===== config.mk =====
export PLATFORM = asap7
export DESIGN_NAME = hazard_ctrl
export DESIGN_NICKNAME = d
export VERILOG_FILES = /design/src/rtl/pipe_ctrl_pkg.sv /design/src/rtl/sat_counter.sv /design/src/rtl/hazard_ctrl.sv
export SDC_FILE = /design/constraint.sdc
export NUM_CORES = 1
export LEC_CHECK = 0
export BUFFER_PORTS_ARGS = -buffer_cell BUFx2_ASAP7_75t_R
export CORE_MARGIN = 1.2
export CORE_UTILIZATION = 24
export CORNER = BC
export CTS_BUF_LIST = BUFx2_ASAP7_75t_R BUFx4_ASAP7_75t_R BUFx8_ASAP7_75t_R
export CTS_CLUSTER_SIZE = 10
export DETAILED_ROUTE_END_ITERATION = 10
export PLACE_DENSITY_LB_ADDON = 0.15
export SYNTH_ARGS = -nofsm -noshare
export SYNTH_HDL_FRONTEND = slang
export SYNTH_SLANG_ARGS = --single-unit

===== constraint.sdc =====
# times in ps, capacitances in fF
create_clock -name clk -period 310 [get_ports clk]
set_input_delay 62 -clock clk [delete_from_list [all_inputs] [get_ports clk]]
set_output_delay 62 -clock clk [all_outputs]
set_load 2 [all_outputs]

===== src/rtl/pipe_ctrl_pkg.sv =====
// rtl/pipe_ctrl_pkg.sv - state encoding and defaults shared by the pipeline hazard controller
package pipe_ctrl_pkg;

  typedef enum logic [1:0] {
    ST_RUN      = 2'd0,
    ST_MEM_WAIT = 2'd1,
    ST_ERROR    = 2'd2
  } state_e;

  localparam int DEFAULT_MEM_TIMEOUT = 15;

endpackage


===== src/rtl/sat_counter.sv =====
// rtl/sat_counter.sv - saturating event counter clocked with the pipeline registers (negedge)
module sat_counter #(
  parameter int WIDTH = 32
) (
  input  logic             clk,
  input  logic             reset,
  input  logic             inc,
  input  logic             clear,
  output logic [WIDTH-1:0] count
);

  always_ff @(negedge clk or posedge reset) begin
    if (reset) begin
      count <= '0;
    end else if (clear) begin
      count <= '0;
    end else if (inc && (count != {WIDTH{1'b1}})) begin
      count <= count + WIDTH'(1);
    end
  end

endmodule


===== src/rtl/hazard_ctrl.sv =====
// rtl/hazard_ctrl.sv - pipeline stall/flush/freeze controller with memory-wait timeout
// Performance counters are built only when HAZARD_PERF_CNT_EN is defined.
module hazard_ctrl
  import pipe_ctrl_pkg::*;
#(
  parameter int CNT_W       = 32,
  parameter int MEM_TIMEOUT = DEFAULT_MEM_TIMEOUT
) (
  input  logic             clk,
  input  logic             reset,
  input  logic [4:0]       id_rs1,
  input  logic [4:0]       id_rs2,
  input  logic             id_uses_rs2,
  input  logic [4:0]       ex_rd,
  input  logic             ex_mem_read,
  input  logic             branch_taken,
  input  logic             dmem_req,
  input  logic             dmem_ready,
  output logic             pc_write,
  output logic             if_id_write,
  output logic             id_ex_write,
  output logic             if_id_flush,
  output logic             id_ex_flush,
  output logic             ex_mem_hold,
  output logic [1:0]       state,
  output logic             timeout_err,
  output logic [CNT_W-1:0] stall_cnt,
  output logic [CNT_W-1:0] flush_cnt,
  output logic [CNT_W-1:0] wait_cnt
);

  localparam int WAIT_W = $clog2(MEM_TIMEOUT + 1) + 1;
  localparam logic [WAIT_W-1:0] TIMEOUT_V = WAIT_W'(MEM_TIMEOUT);

  state_e            state_q, state_d;
  logic [WAIT_W-1:0] wait_q, wait_d;
  logic              load_use;
  logic              freeze;
  logic              run_rules;

  assign load_use = ex_mem_read && (ex_rd != 5'd0) &&
                    ((ex_rd == id_rs1) || (id_uses_rs2 && (ex_rd == id_rs2)));

  always_comb begin
    state_d     = state_q;
    wait_d      = '0;
    freeze      = 1'b0;
    run_rules   = 1'b0;
    pc_write    = 1'b1;
    if_id_write = 1'b1;
    id_ex_write = 1'b1;
    if_id_flush = 1'b0;
    id_ex_flush = 1'b0;
    ex_mem_hold = 1'b0;

    case (state_q)
      ST_RUN: begin
        if (dmem_req && !dmem_ready) begin
          freeze  = 1'b1;
          wait_d  = WAIT_W'(1);
          state_d = (MEM_TIMEOUT <= 1) ? ST_ERROR : ST_MEM_WAIT;
        end else begin
          run_rules = 1'b1;
        end
      end
      ST_MEM_WAIT: begin
        if (!dmem_ready) begin
          freeze = 1'b1;
          wait_d = wait_q + WAIT_W'(1);
          if (wait_d >= TIMEOUT_V) state_d = ST_ERROR;
        end else begin
          run_rules = 1'b1;
          state_d   = ST_RUN;
        end
      end
      ST_ERROR: freeze = 1'b1;
      default:  state_d = ST_RUN;
    endcase

    // Memory freeze beats everything; a taken branch squashes any load-use stall.
    if (freeze) begin
      pc_write    = 1'b0;
      if_id_write = 1'b0;
      id_ex_write = 1'b0;
      ex_mem_hold = 1'b1;
    end else if (run_rules) begin
      if (branch_taken) begin
        if_id_flush = 1'b1;
        id_ex_flush = 1'b1;
      end else if (load_use) begin
        pc_write    = 1'b0;
        if_id_write = 1'b0;
        id_ex_flush = 1'b1;
      end
    end
  end

  always_ff @(negedge clk or posedge reset) begin
    if (reset) begin
      state_q     <= ST_RUN;
      wait_q      <= '0;
      timeout_err <= 1'b0;
    end else begin
      state_q <= state_d;
      wait_q  <= wait_d;
      if (state_d == ST_ERROR) timeout_err <= 1'b1;
    end
  end

  assign state = state_q;

`ifdef HAZARD_PERF_CNT_EN
  logic stall_ev, flush_ev, wait_ev;

  // A lone ID/EX bubble only arises from a load-use stall.
  assign stall_ev = id_ex_flush && !if_id_flush;
  assign flush_ev = if_id_flush;
  assign wait_ev  = ex_mem_hold;

  sat_counter #(.WIDTH(CNT_W)) u_stall_cnt (
    .clk(clk), .reset(reset), .inc(stall_ev), .clear(1'b0), .count(stall_cnt)
  );
  sat_counter #(.WIDTH(CNT_W)) u_flush_cnt (
    .clk(clk), .reset(reset), .inc(flush_ev), .clear(1'b0), .count(flush_cnt)
  );
  sat_counter #(.WIDTH(CNT_W)) u_wait_cnt (
    .clk(clk), .reset(reset), .inc(wait_ev), .clear(1'b0), .count(wait_cnt)
  );
`else
  assign stall_cnt = '0;
  assign flush_cnt = '0;
  assign wait_cnt  = '0;
`endif

endmodule

==> qor.yml, run 1 <==
result_of_the_run: "finished with violations"
failing_checks: "setup timing"
cts_root_buf: "BUFx2_ASAP7_75t_R"
async_flop_share_pct: 100
grt_use_m2_pct: 4.83
die-area_sq_um: 112
yosys.cell_types.count: 28
clkLatencyLatePin_ps: 36
share_of_power_burned_in_combinational_logic_pct: 45.3
coreArea_sq_um: 63.4
gr-usage-all-layers_pct: 3.76
initialDrtViolationCount: 10
global_route_wire_length_before_repair_um: 523
clock-sinks: 8
final_setup_slack_of_the_worst_path_ps: -62.7
clockBufferDepth: 2
fillerInstances: 351
ios: 127
ir_worst_vdd_v: 0.00122
routed-via-count: 1145
grt_overflow_total: 0
first_global_vias: 1198
finalWeightedCongestion: 0.506
place_hpwl_um: 343
switching_power_w: 0.0000583
htreeDepth: 1
grt.m3_usage_pct: 6.21
port-buffer-count: 30
syn_avg_cell_area_sq_um: 0.0981
floorplan.die.height_um: 10.6
final_core_util_pct: 30.2
synth_cells: 163
sequential_power_share_pct: 20.7
min_delay_worst_type: "flop to flop"
max_slew.worst_pin.slew_ps: 50.3
count_of_standard_cell_rows: 29
netlist_top_cells_area: "BUFx2_ASAP7_75t_R (45%), DFFASRHQNx1_ASAP7_75t_R (19%), XNOR2x2_ASAP7_75t_R (10%)"
yosys_warnings: 1
place_worst_setup_slack_ps: -26.4
synth.ff_latch_count: 8
maximum_number_of_pins_on_one_net_before_global_route_repair: 9
clock_skew_ps: 2.41
drt_pass1_iterations: 2
post-layout-total-power_w: 0.000123
cp-end-kind: "output port"
synthToLayoutAreaGrowth_pct: 19.6
synth_largest_area_cell: "BUFx2_ASAP7_75t_R"
tritoncts: "done"
setup_viol: 9
drt_wirelength_um: 368
antenna-diode-count: 0
vias_per_cell: 4.15
fin_area_sq_um: 19.1
power.share.switching_pct: 47.3
initial_core_util_pct: 25.2
internal-power_w: 0.0000650
power_per_unit_of_standard_cell_area_nw_per_um2: 6450
worst_ep_arrival_time_ps: 311
slew_viol_final: 0
critical_path.max_fanout: 4
drive_above_1_share_pct: 31.7
final_cell_count_no_fill: 276
slew_headroom_pct: 84.3
die-width_um: 10.6
postPlaceCellArea_sq_um: 17.8
drc: 0
synth_ff_type: "DFFASRHQNx1_ASAP7_75t_R"
cp-start-kind: "flop"
power_leakage_nw: 8.90
clockPowerShare_pct: 34.0
route.antenna.remaining_nets: 0
drv_cap: 0
total_clock_buffers_created_by_cts: 3
final_hold_viol_count: 0
yosysSeqAreaShare_pct: 19.0
top_usage_layer: "M3"
kind_of_critical_path: "flop to output port"
synth_area_sq_um: 16.0
cp_data_required_time_ps: 248
global_route.usage.m4_pct: 4.39
placedCellCount: 261
postCtsHoldBufs: 0
route.detailed.wl_per_inst_um: 1.33
post-synth-top-area-fraction_pct: 44.7
clk_transition_reported_paths_ps: 7
fin_nets: 242
rsz0062_at_grt: "yes"
==> logic make-up after synthesis <==
kind of cell / after synthesis / share of synthesized area (%)
other cells: 2 / 0.547
xor+xnor: 11 / 11.0
flops: 8 / 19.0
simple gates: 21 / 12.2
compound gates: 14 / 9.85
buf+inv: 107 / 47.4
==> cell usage in the layout, fill, tap and decap left out <==
cell                     count
AO21x2_ASAP7_75t_R           2
TIELOx1_ASAP7_75t_R         96
AOI21x1_ASAP7_75t_R          3
AO22x1_ASAP7_75t_R           1
TIEHIx1_ASAP7_75t_R          8
BUFx3_ASAP7_75t_R           14
AND2x2_ASAP7_75t_R           3
INVx3_ASAP7_75t_R            1
OR5x1_ASAP7_75t_R            1
XOR2x2_ASAP7_75t_R           1
XNOR2x2_ASAP7_75t_R         10
OR2x2_ASAP7_75t_R            1
OR3x2_ASAP7_75t_R            1
OAI21x1_ASAP7_75t_R          2
BUFx6f_ASAP7_75t_R           5
INVx1_ASAP7_75t_R           13
NOR2x1_ASAP7_75t_R           1
AO221x2_ASAP7_75t_R          1
OR3x1_ASAP7_75t_R            1
OA211x2_ASAP7_75t_R          1
AND3x1_ASAP7_75t_R           7
AO21x1_ASAP7_75t_R           2
INVx2_ASAP7_75t_R            1
INVx4_ASAP7_75t_R            1
DFFASRHQNx1_ASAP7_75t_R      8
OA21x2_ASAP7_75t_R           2
AND5x1_ASAP7_75t_R           1
BUFx2_ASAP7_75t_R           25
AND4x1_ASAP7_75t_R           2
OR4x1_ASAP7_75t_R            1
NAND2x1_ASAP7_75t_R          2
==> area by class of cell <==
| cell class | instances | area [sq um] | area share, % |
|---|---|---|---|
| tie cells | 104 | 4.55 | 23.8 |
| clock inverters | 8 | 0.350 | 1.83 |
| clock buffers | 3 | 0.219 | 1.14 |
| repair buffers | 41 | 3.56 | 18.6 |
| inverters | 8 | 0.437 | 2.29 |
| flip-flops and latches | 8 | 3.03 | 15.9 |
| well taps | 58 | 1.69 | 8.84 |
| multi-input cells | 46 | 5.29 | 27.7 |
==> power groups by stage <==
stage | Combinational (W) | Sequential (W) | Clock, W
finish | 0.0000559 | 0.0000255 | 0.0000420
global route | 0.0000592 | 0.0000256 | 0.0000465
CTS | 0.0000551 | 0.0000255 | 0.0000428
detailed placement | 0.0000523 | 0.0000258 | 0.00000862
global placement | 0.0000523 | 0.0000259 | 0.00000862
floorplan | 0.0000654 | 0.0000260 | 0.00000862
==> layer usage <==
layer | routed length (um) | part of all wire, %
M2 | 89 | 24
M3 | 133 | 36
M4 | 85 | 23
M5 | 59 | 16
M6 | 0 | 0
M7 | 0 | 0
==> worst paths after layout <==
kind                            from          end  slack [ps]  depth (start not counted)
min reg2reg                wait_q[3]    wait_q[3]          53                          2
max reg2reg                 state[1]  timeout_err         138                          6
max in group asynchronous      reset     state[0]         106                          2
max                         state[0]     pc_write         -63                          5
min in group asynchronous      reset    wait_q[3]         191                          2
min                        wait_q[3]    wait_q[3]          53                          2
==> synth_stat cells, types with 2 or more instances <==
master	n
AOI21x1_ASAP7_75t_R	3
DFFASRHQNx1_ASAP7_75t_R	8
XNOR2x2_ASAP7_75t_R	10
OA21x2_ASAP7_75t_R	2
BUFx2_ASAP7_75t_R	98
AO21x2_ASAP7_75t_R	2
INVx1_ASAP7_75t_R	7
AND3x1_ASAP7_75t_R	7
AO21x1_ASAP7_75t_R	2
AND2x2_ASAP7_75t_R	3
NAND2x1_ASAP7_75t_R	2
AND4x1_ASAP7_75t_R	2
OAI21x1_ASAP7_75t_R	2
==> per-stage QoR <==
stage                     setup TNS (ps)  hold WS [ps]
after floorplan                     -148          50.8
after global placement              -141          50.8
after detailed placement            -140          51.0
after CTS                           -433          53.8
after global routing                -471          56.1
final                               -414          53.4
==> critical path: stages, from the launching register on <==
cell and delay (ps):
DFFASRHQNx1_ASAP7_75t_R 46, INVx3_ASAP7_75t_R 7, OAI21x1_ASAP7_75t_R 15, AND4x1_ASAP7_75t_R 26, AOI21x1_ASAP7_75t_R 9, BUFx3_ASAP7_75t_R 16
==> registers in the layout (all words and copies together), names as in the netlist <==
signal and count:
wait_q 5, timeout_err 1, state 2
==> what timing repair did <==
action	4_1_cts	5_1_grt
resized for setup	18	1
pin swaps	3	2
setup endpoints to repair	9	9
setup buffers	3	4
Note: power is estimated with default switching activity, not from simulation.
==> run 2, diff against run 1 <==
- CAP_MARGIN: not set -> 20
- GPL_TIMING_DRIVEN: not set -> 0
==> qor.yml, run 2 (synthesis gave the netlist of run 1 again) <==
endpoint_of_the_worst_register_to_register_path: "wait_q[4]"
clock_skew_ps: 2.29
synthToLayoutAreaGrowth_pct: 61.4
clock-sinks: 8
hold_start: "wait_q[2]"
timing.reg2reg.setup_slack_ps: 162
clkLatencyLatePin_ps: 35
drive_above_1_share_pct: 52.3
antenna-diode-count: 0
vias_per_cell: 3.70
largest_register_ffs: 5
total_clock_buffers_created_by_cts: 3
count_of_standard_cell_rows: 29
power_per_unit_of_standard_cell_area_nw_per_um2: 5860
initial_core_util_pct: 25.2
tritoncts: "done"
ir_worst_vdd_v: 0.00111
htreeDepth: 1
maximum_number_of_pins_on_one_net_before_global_route_repair: 10
finalWeightedCongestion: 0.499
max_slew.worst_pin.slew_ps: 48.1
finalHoldWorstSlack_ps: 53.4
rsz0062_at_grt: "yes"
die-area_sq_um: 112
switching_power_w: 0.0000645
drt_pass1_iterations: 2
die-width_um: 10.6
global_route_wire_length_before_repair_um: 601
first_global_vias: 1285
port-buffer-count: 30
final_hold_viol_count: 0
cp-end-kind: "output port"
floorplan.die.height_um: 10.6
clk_transition_reported_paths_ps: 7
min_delay_worst_type: "flop to flop"
clockPowerShare_pct: 27.9
kind_of_critical_path: "flop to output port"
place_hpwl_um: 380
routed-via-count: 1363
route.antenna.remaining_nets: 0
drv_cap: 0
setup_viol: 9
gr-usage-all-layers_pct: 4.31
r2r-start: "wait_q[1]"
hold_end: "wait_q[2]"
clockBufferDepth: 2
ios: 127
wirelength_m2_um: 116
slew_headroom_pct: 85.0
fin_setup_tns_ps: -438
final_setup_slack_of_the_worst_path_ps: -73.9
fillerInstances: 371
slew_viol_final: 0
worst_ep_arrival_time_ps: 322
reg2reg_depth: 4
power.share.switching_pct: 42.6
initialDrtViolationCount: 5
sequential_power_share_pct: 16.9
coreArea_sq_um: 63.4
fin_nets: 334
m3_wire_len_um: 158
internal-power_w: 0.0000869
route.detailed.wl_per_inst_um: 1.08
mostFrequentLayoutCell: "BUFx2_ASAP7_75t_R"
final_cell_count_no_fill: 368
power_leakage_nw: 14.9
cts_root_buf: "BUFx2_ASAP7_75t_R"
cp_data_required_time_ps: 248
final_core_util_pct: 40.7
failing_checks: "setup timing"
largest-register: "wait_q"
share_of_power_burned_in_combinational_logic_pct: 55.2
routed-wl-m4_um: 78
critical_path.max_fanout: 4
most_frequent_cells_in_the_layout: "BUFx2_ASAP7_75t_R (121), TIELOx1_ASAP7_75t_R (96), INVx1_ASAP7_75t_R (12)"
result_of_the_run: "finished with violations"
drt_wirelength_um: 398
place_worst_setup_slack_ps: -56.1
cp-start-kind: "flop"
drc: 0
placedCellCount: 353
grt_overflow_total: 0
worst_hold_path_depth: 2
==> run 2: metal layers <==
layer  track usage (%)  part of all wire [%]  vias to the layer above
M3                7.21                    40                      154
M2                7.10                    29                      533
M7                   0                     0                        -
M6                   0                     0                        0
M5                3.20                    11                        0
M1                   -                     -                      609
M4                4.10                    20                       67
==> run 2: timing repair <==
| item | in CTS | in global routing |
|---|---|---|
| hold buffers | 0 | 0 |
| resized for setup | 18 | 2 |
| setup buffers | 4 | 2 |
| pin swaps | 2 | 3 |
| hold endpoints to repair | 0 | 0 |
| gates cloned | 0 | 0 |
| endpoints found under the setup margin | 9 | 9 |
==> run 2: per-stage QoR <==
stage,total power [W],area [sq um]
6_report,0.000151,25.8
5_1_grt,0.000161,25.8
4_1_cts,0.000150,25.6
3_5_place_dp,0.000112,24.3
3_3_place_gp,0.000112,24.3
2_1_floorplan,0.000100,20.5
==> run 2: worst max path at each step <==
stage | cells after the start | startpoint | slack, ps | endpoint
2_1_floorplan | 5 | state[0] | -44 | pc_write
3_3_place_gp | 6 | state[0] | -56 | pc_write
3_5_place_dp | 6 | state[0] | -56 | pc_write
4_1_cts | 6 | state[0] | -76 | pc_write
5_1_grt | 6 | state[0] | -83 | pc_write
6_report | 6 | state[0] | -74 | pc_write
==> run 2: critical path, cell delays in order (launching register included) <==
cell and delay [ps]:
DFFASRHQNx1_ASAP7_75t_R 47, INVx3_ASAP7_75t_R 8, OAI21x1_ASAP7_75t_R 15, AND4x1_ASAP7_75t_R 26, AOI21x1_ASAP7_75t_R 9, BUFx3_ASAP7_75t_R 14
BUFx6f_ASAP7_75t_R 12
==> run 2: power by group through the flow <==
stage	clock network [W]	registers (W)	logic (W)
global placement	0.00000862	0.0000263	0.0000770
floorplan	0.00000862	0.0000260	0.0000654
finish	0.0000423	0.0000255	0.0000836
detailed placement	0.00000862	0.0000263	0.0000771
global route	0.0000466	0.0000256	0.0000884
CTS	0.0000429	0.0000256	0.0000812
==> run 2: area by class of cell <==
cell class	count	area, sq um	area share [%]
Buffer	98	7.23	28.0
Multi-Input combinational cell	46	5.29	20.5
Tie cell	104	4.55	17.6
Sequential cell	8	3.03	11.7
Timing Repair Buffer	35	3.00	11.6
Tap cell	58	1.69	6.55
Inverter	8	0.452	1.75
Clock inverter	8	0.350	1.36
Clock buffer	3	0.219	0.847
==> run 3, diff against run 2 <==
- CORE_UTILIZATION: 24 -> 42
==> qor.yml, run 3 (synthesis gave the netlist of run 1 again) <==
clkLatencyLatePin_ps: 36
r2r-start: "wait_q[1]"
finalWeightedCongestion: 0.502
drv_cap: 0
critical_path.max_fanout: 4
drc: 0
synthToLayoutAreaGrowth_pct: 58.7
placedCellCount: 339
final_setup_slack_of_the_worst_path_ps: -75.7
mostFrequentLayoutCell: "BUFx2_ASAP7_75t_R"
global_route_wire_length_before_repair_um: 630
cpMaxStageDelayCell: "DFFASRHQNx1_ASAP7_75t_R"
power_leakage_nw: 14.8
initialDrtViolationCount: 26
crit_path_cell_trace: "INVx3 -> OAI21x1 -> AND4x1 -> AOI21x1 -> BUFx3 -> BUFx6f"
largest_register_ffs: 5
cp_data_required_time_ps: 248
floorplan.die.height_um: 8.57
htreeDepth: 1
port-buffer-count: 30
worst_setup_path_endpoint: "pc_write"
fin_area_sq_um: 25.4
die-area_sq_um: 73.5
route.antenna.remaining_nets: 0
final_hold_viol_count: 0
slew_viol_final: 0
maximum_number_of_pins_on_one_net_before_global_route_repair: 9
die-width_um: 8.57
drt_wirelength_um: 399
endpoint_of_the_worst_register_to_register_path: "wait_q[4]"
postCtsHoldBufs: 0
reg2reg_depth: 4
coreArea_sq_um: 36.2
wp_depth: 6
clock-sinks: 8
antenna-diode-count: 0
clockBufferDepth: 2
fin_setup_tns_ps: -451
fin_nets: 336
kind_of_critical_path: "flop to output port"
max_slew.worst_pin.slew_ps: 47.3
cp-start-kind: "flop"
min_delay_worst_type: "flop to flop"
drt_pass1_iterations: 2
initial_core_util_pct: 44.1
place_hpwl_um: 361
timing.reg2reg.setup_slack_ps: 161
postPlaceCellArea_sq_um: 23.9
final_cell_count_no_fill: 356
largest-register: "wait_q"
ir_worst_vdd_v: 0.00177
grt_overflow_total: 0
clock_skew_ps: 2.61
power_per_unit_of_standard_cell_area_nw_per_um2: 6000
total_clock_buffers_created_by_cts: 3
count_of_standard_cell_rows: 22
rsz0062_at_grt: "yes"
hold_start: "wait_q[3]"
worst_ep_arrival_time_ps: 324
most_frequent_cells_in_the_layout: "BUFx2_ASAP7_75t_R (121), TIELOx1_ASAP7_75t_R (96), BUFx3_ASAP7_75t_R (14)"
first_global_vias: 1357
fillerInstances: 243
cp-end-kind: "output port"
gr-usage-all-layers_pct: 6.68
result_of_the_run: "finished with violations"
regArea_sq_um: 3.03
failing_checks: "setup timing"
slew_headroom_pct: 85.2
max_stage_delay_ps: 48
drive_above_1_share_pct: 52.6
cts_root_buf: "BUFx2_ASAP7_75t_R"
critical-path-top-delay-family: "flip-flops"
multi_input_area_sq_um: 5.29
route.detailed.wl_per_inst_um: 1.12
clk_transition_reported_paths_ps: 7
ios: 127
crit_start: "state[0]"
setup_viol: 9
tritoncts: "done"
routed-via-count: 1420
timing.critical_path.buf_inv: 3
vias_per_cell: 3.99
place_worst_setup_slack_ps: -56.0
==> run 3: layout make-up <==
cell class                      instances  share of cell area [%]
Clock inverter                          8                    1.38
Multi-Input combinational cell         46                    20.9
Inverter                                8                    1.67
Timing Repair Buffer                   37                    12.1
Clock buffer                            3                   0.862
Tie cell                              104                    17.9
Sequential cell                         8                    11.9
Tap cell                               44                    5.05
Buffer                                 98                    28.3
==> run 3: power by group <==
group | internal [W] | total, W | switching (W)
Combinational | 0.0000441 | 0.0000839 | 0.0000398
Clock | 0.0000186 | 0.0000428 | 0.0000242
Sequential | 0.0000242 | 0.0000256 | 0.00000136
Total | 0.0000869 | 0.000152 | 0.0000654
==> run 3: worst min-delay path by stage <==
stage / cells after the start / to / slack (ps)
finish: 2 / wait_q[3] / 54
global route: 2 / wait_q[3] / 56
CTS: 2 / wait_q[3] / 54
detailed placement: 2 / timeout_err / 50
global placement: 2 / timeout_err / 50
floorplan: 2 / wait_q[3] / 51
==> run 3: through the flow <==
step                hold WS, ps  utilization, %  power [W]
finish                     53.8            70.0   0.000152
global route               56.1            70.0   0.000161
CTS                        54.2            69.7   0.000150
detailed placement         50.4            66.0   0.000112
global placement           50.3            66.0   0.000112
floorplan                  50.8               -   0.000100
==> run 3: layer usage <==
metal,routed length [um],vias to the layer above,GRT usage [%]
M6,0,0,0
M2,118,585,10.8
M4,77,66,6.43
M5,40,0,4.54
M1,-,613,-
M3,162,156,11.6
M7,0,-,0
==> run 3: worst reg2reg max path: stages, from the launching register on <==
cell and delay [ps]:
DFFASRHQNx1_ASAP7_75t_R 52, OR3x2_ASAP7_75t_R 34, OR2x2_ASAP7_75t_R 20, NAND2x1_ASAP7_75t_R 9
AND3x1_ASAP7_75t_R 19
==> run 3: repair_timing <==
action / CTS / global route
setup buffers: 6 / 2
pin swaps: 2 / 2
endpoints found under the hold margin: 0 / 0
gates resized for setup: 14 / 1
setup endpoints to repair: 9 / 9
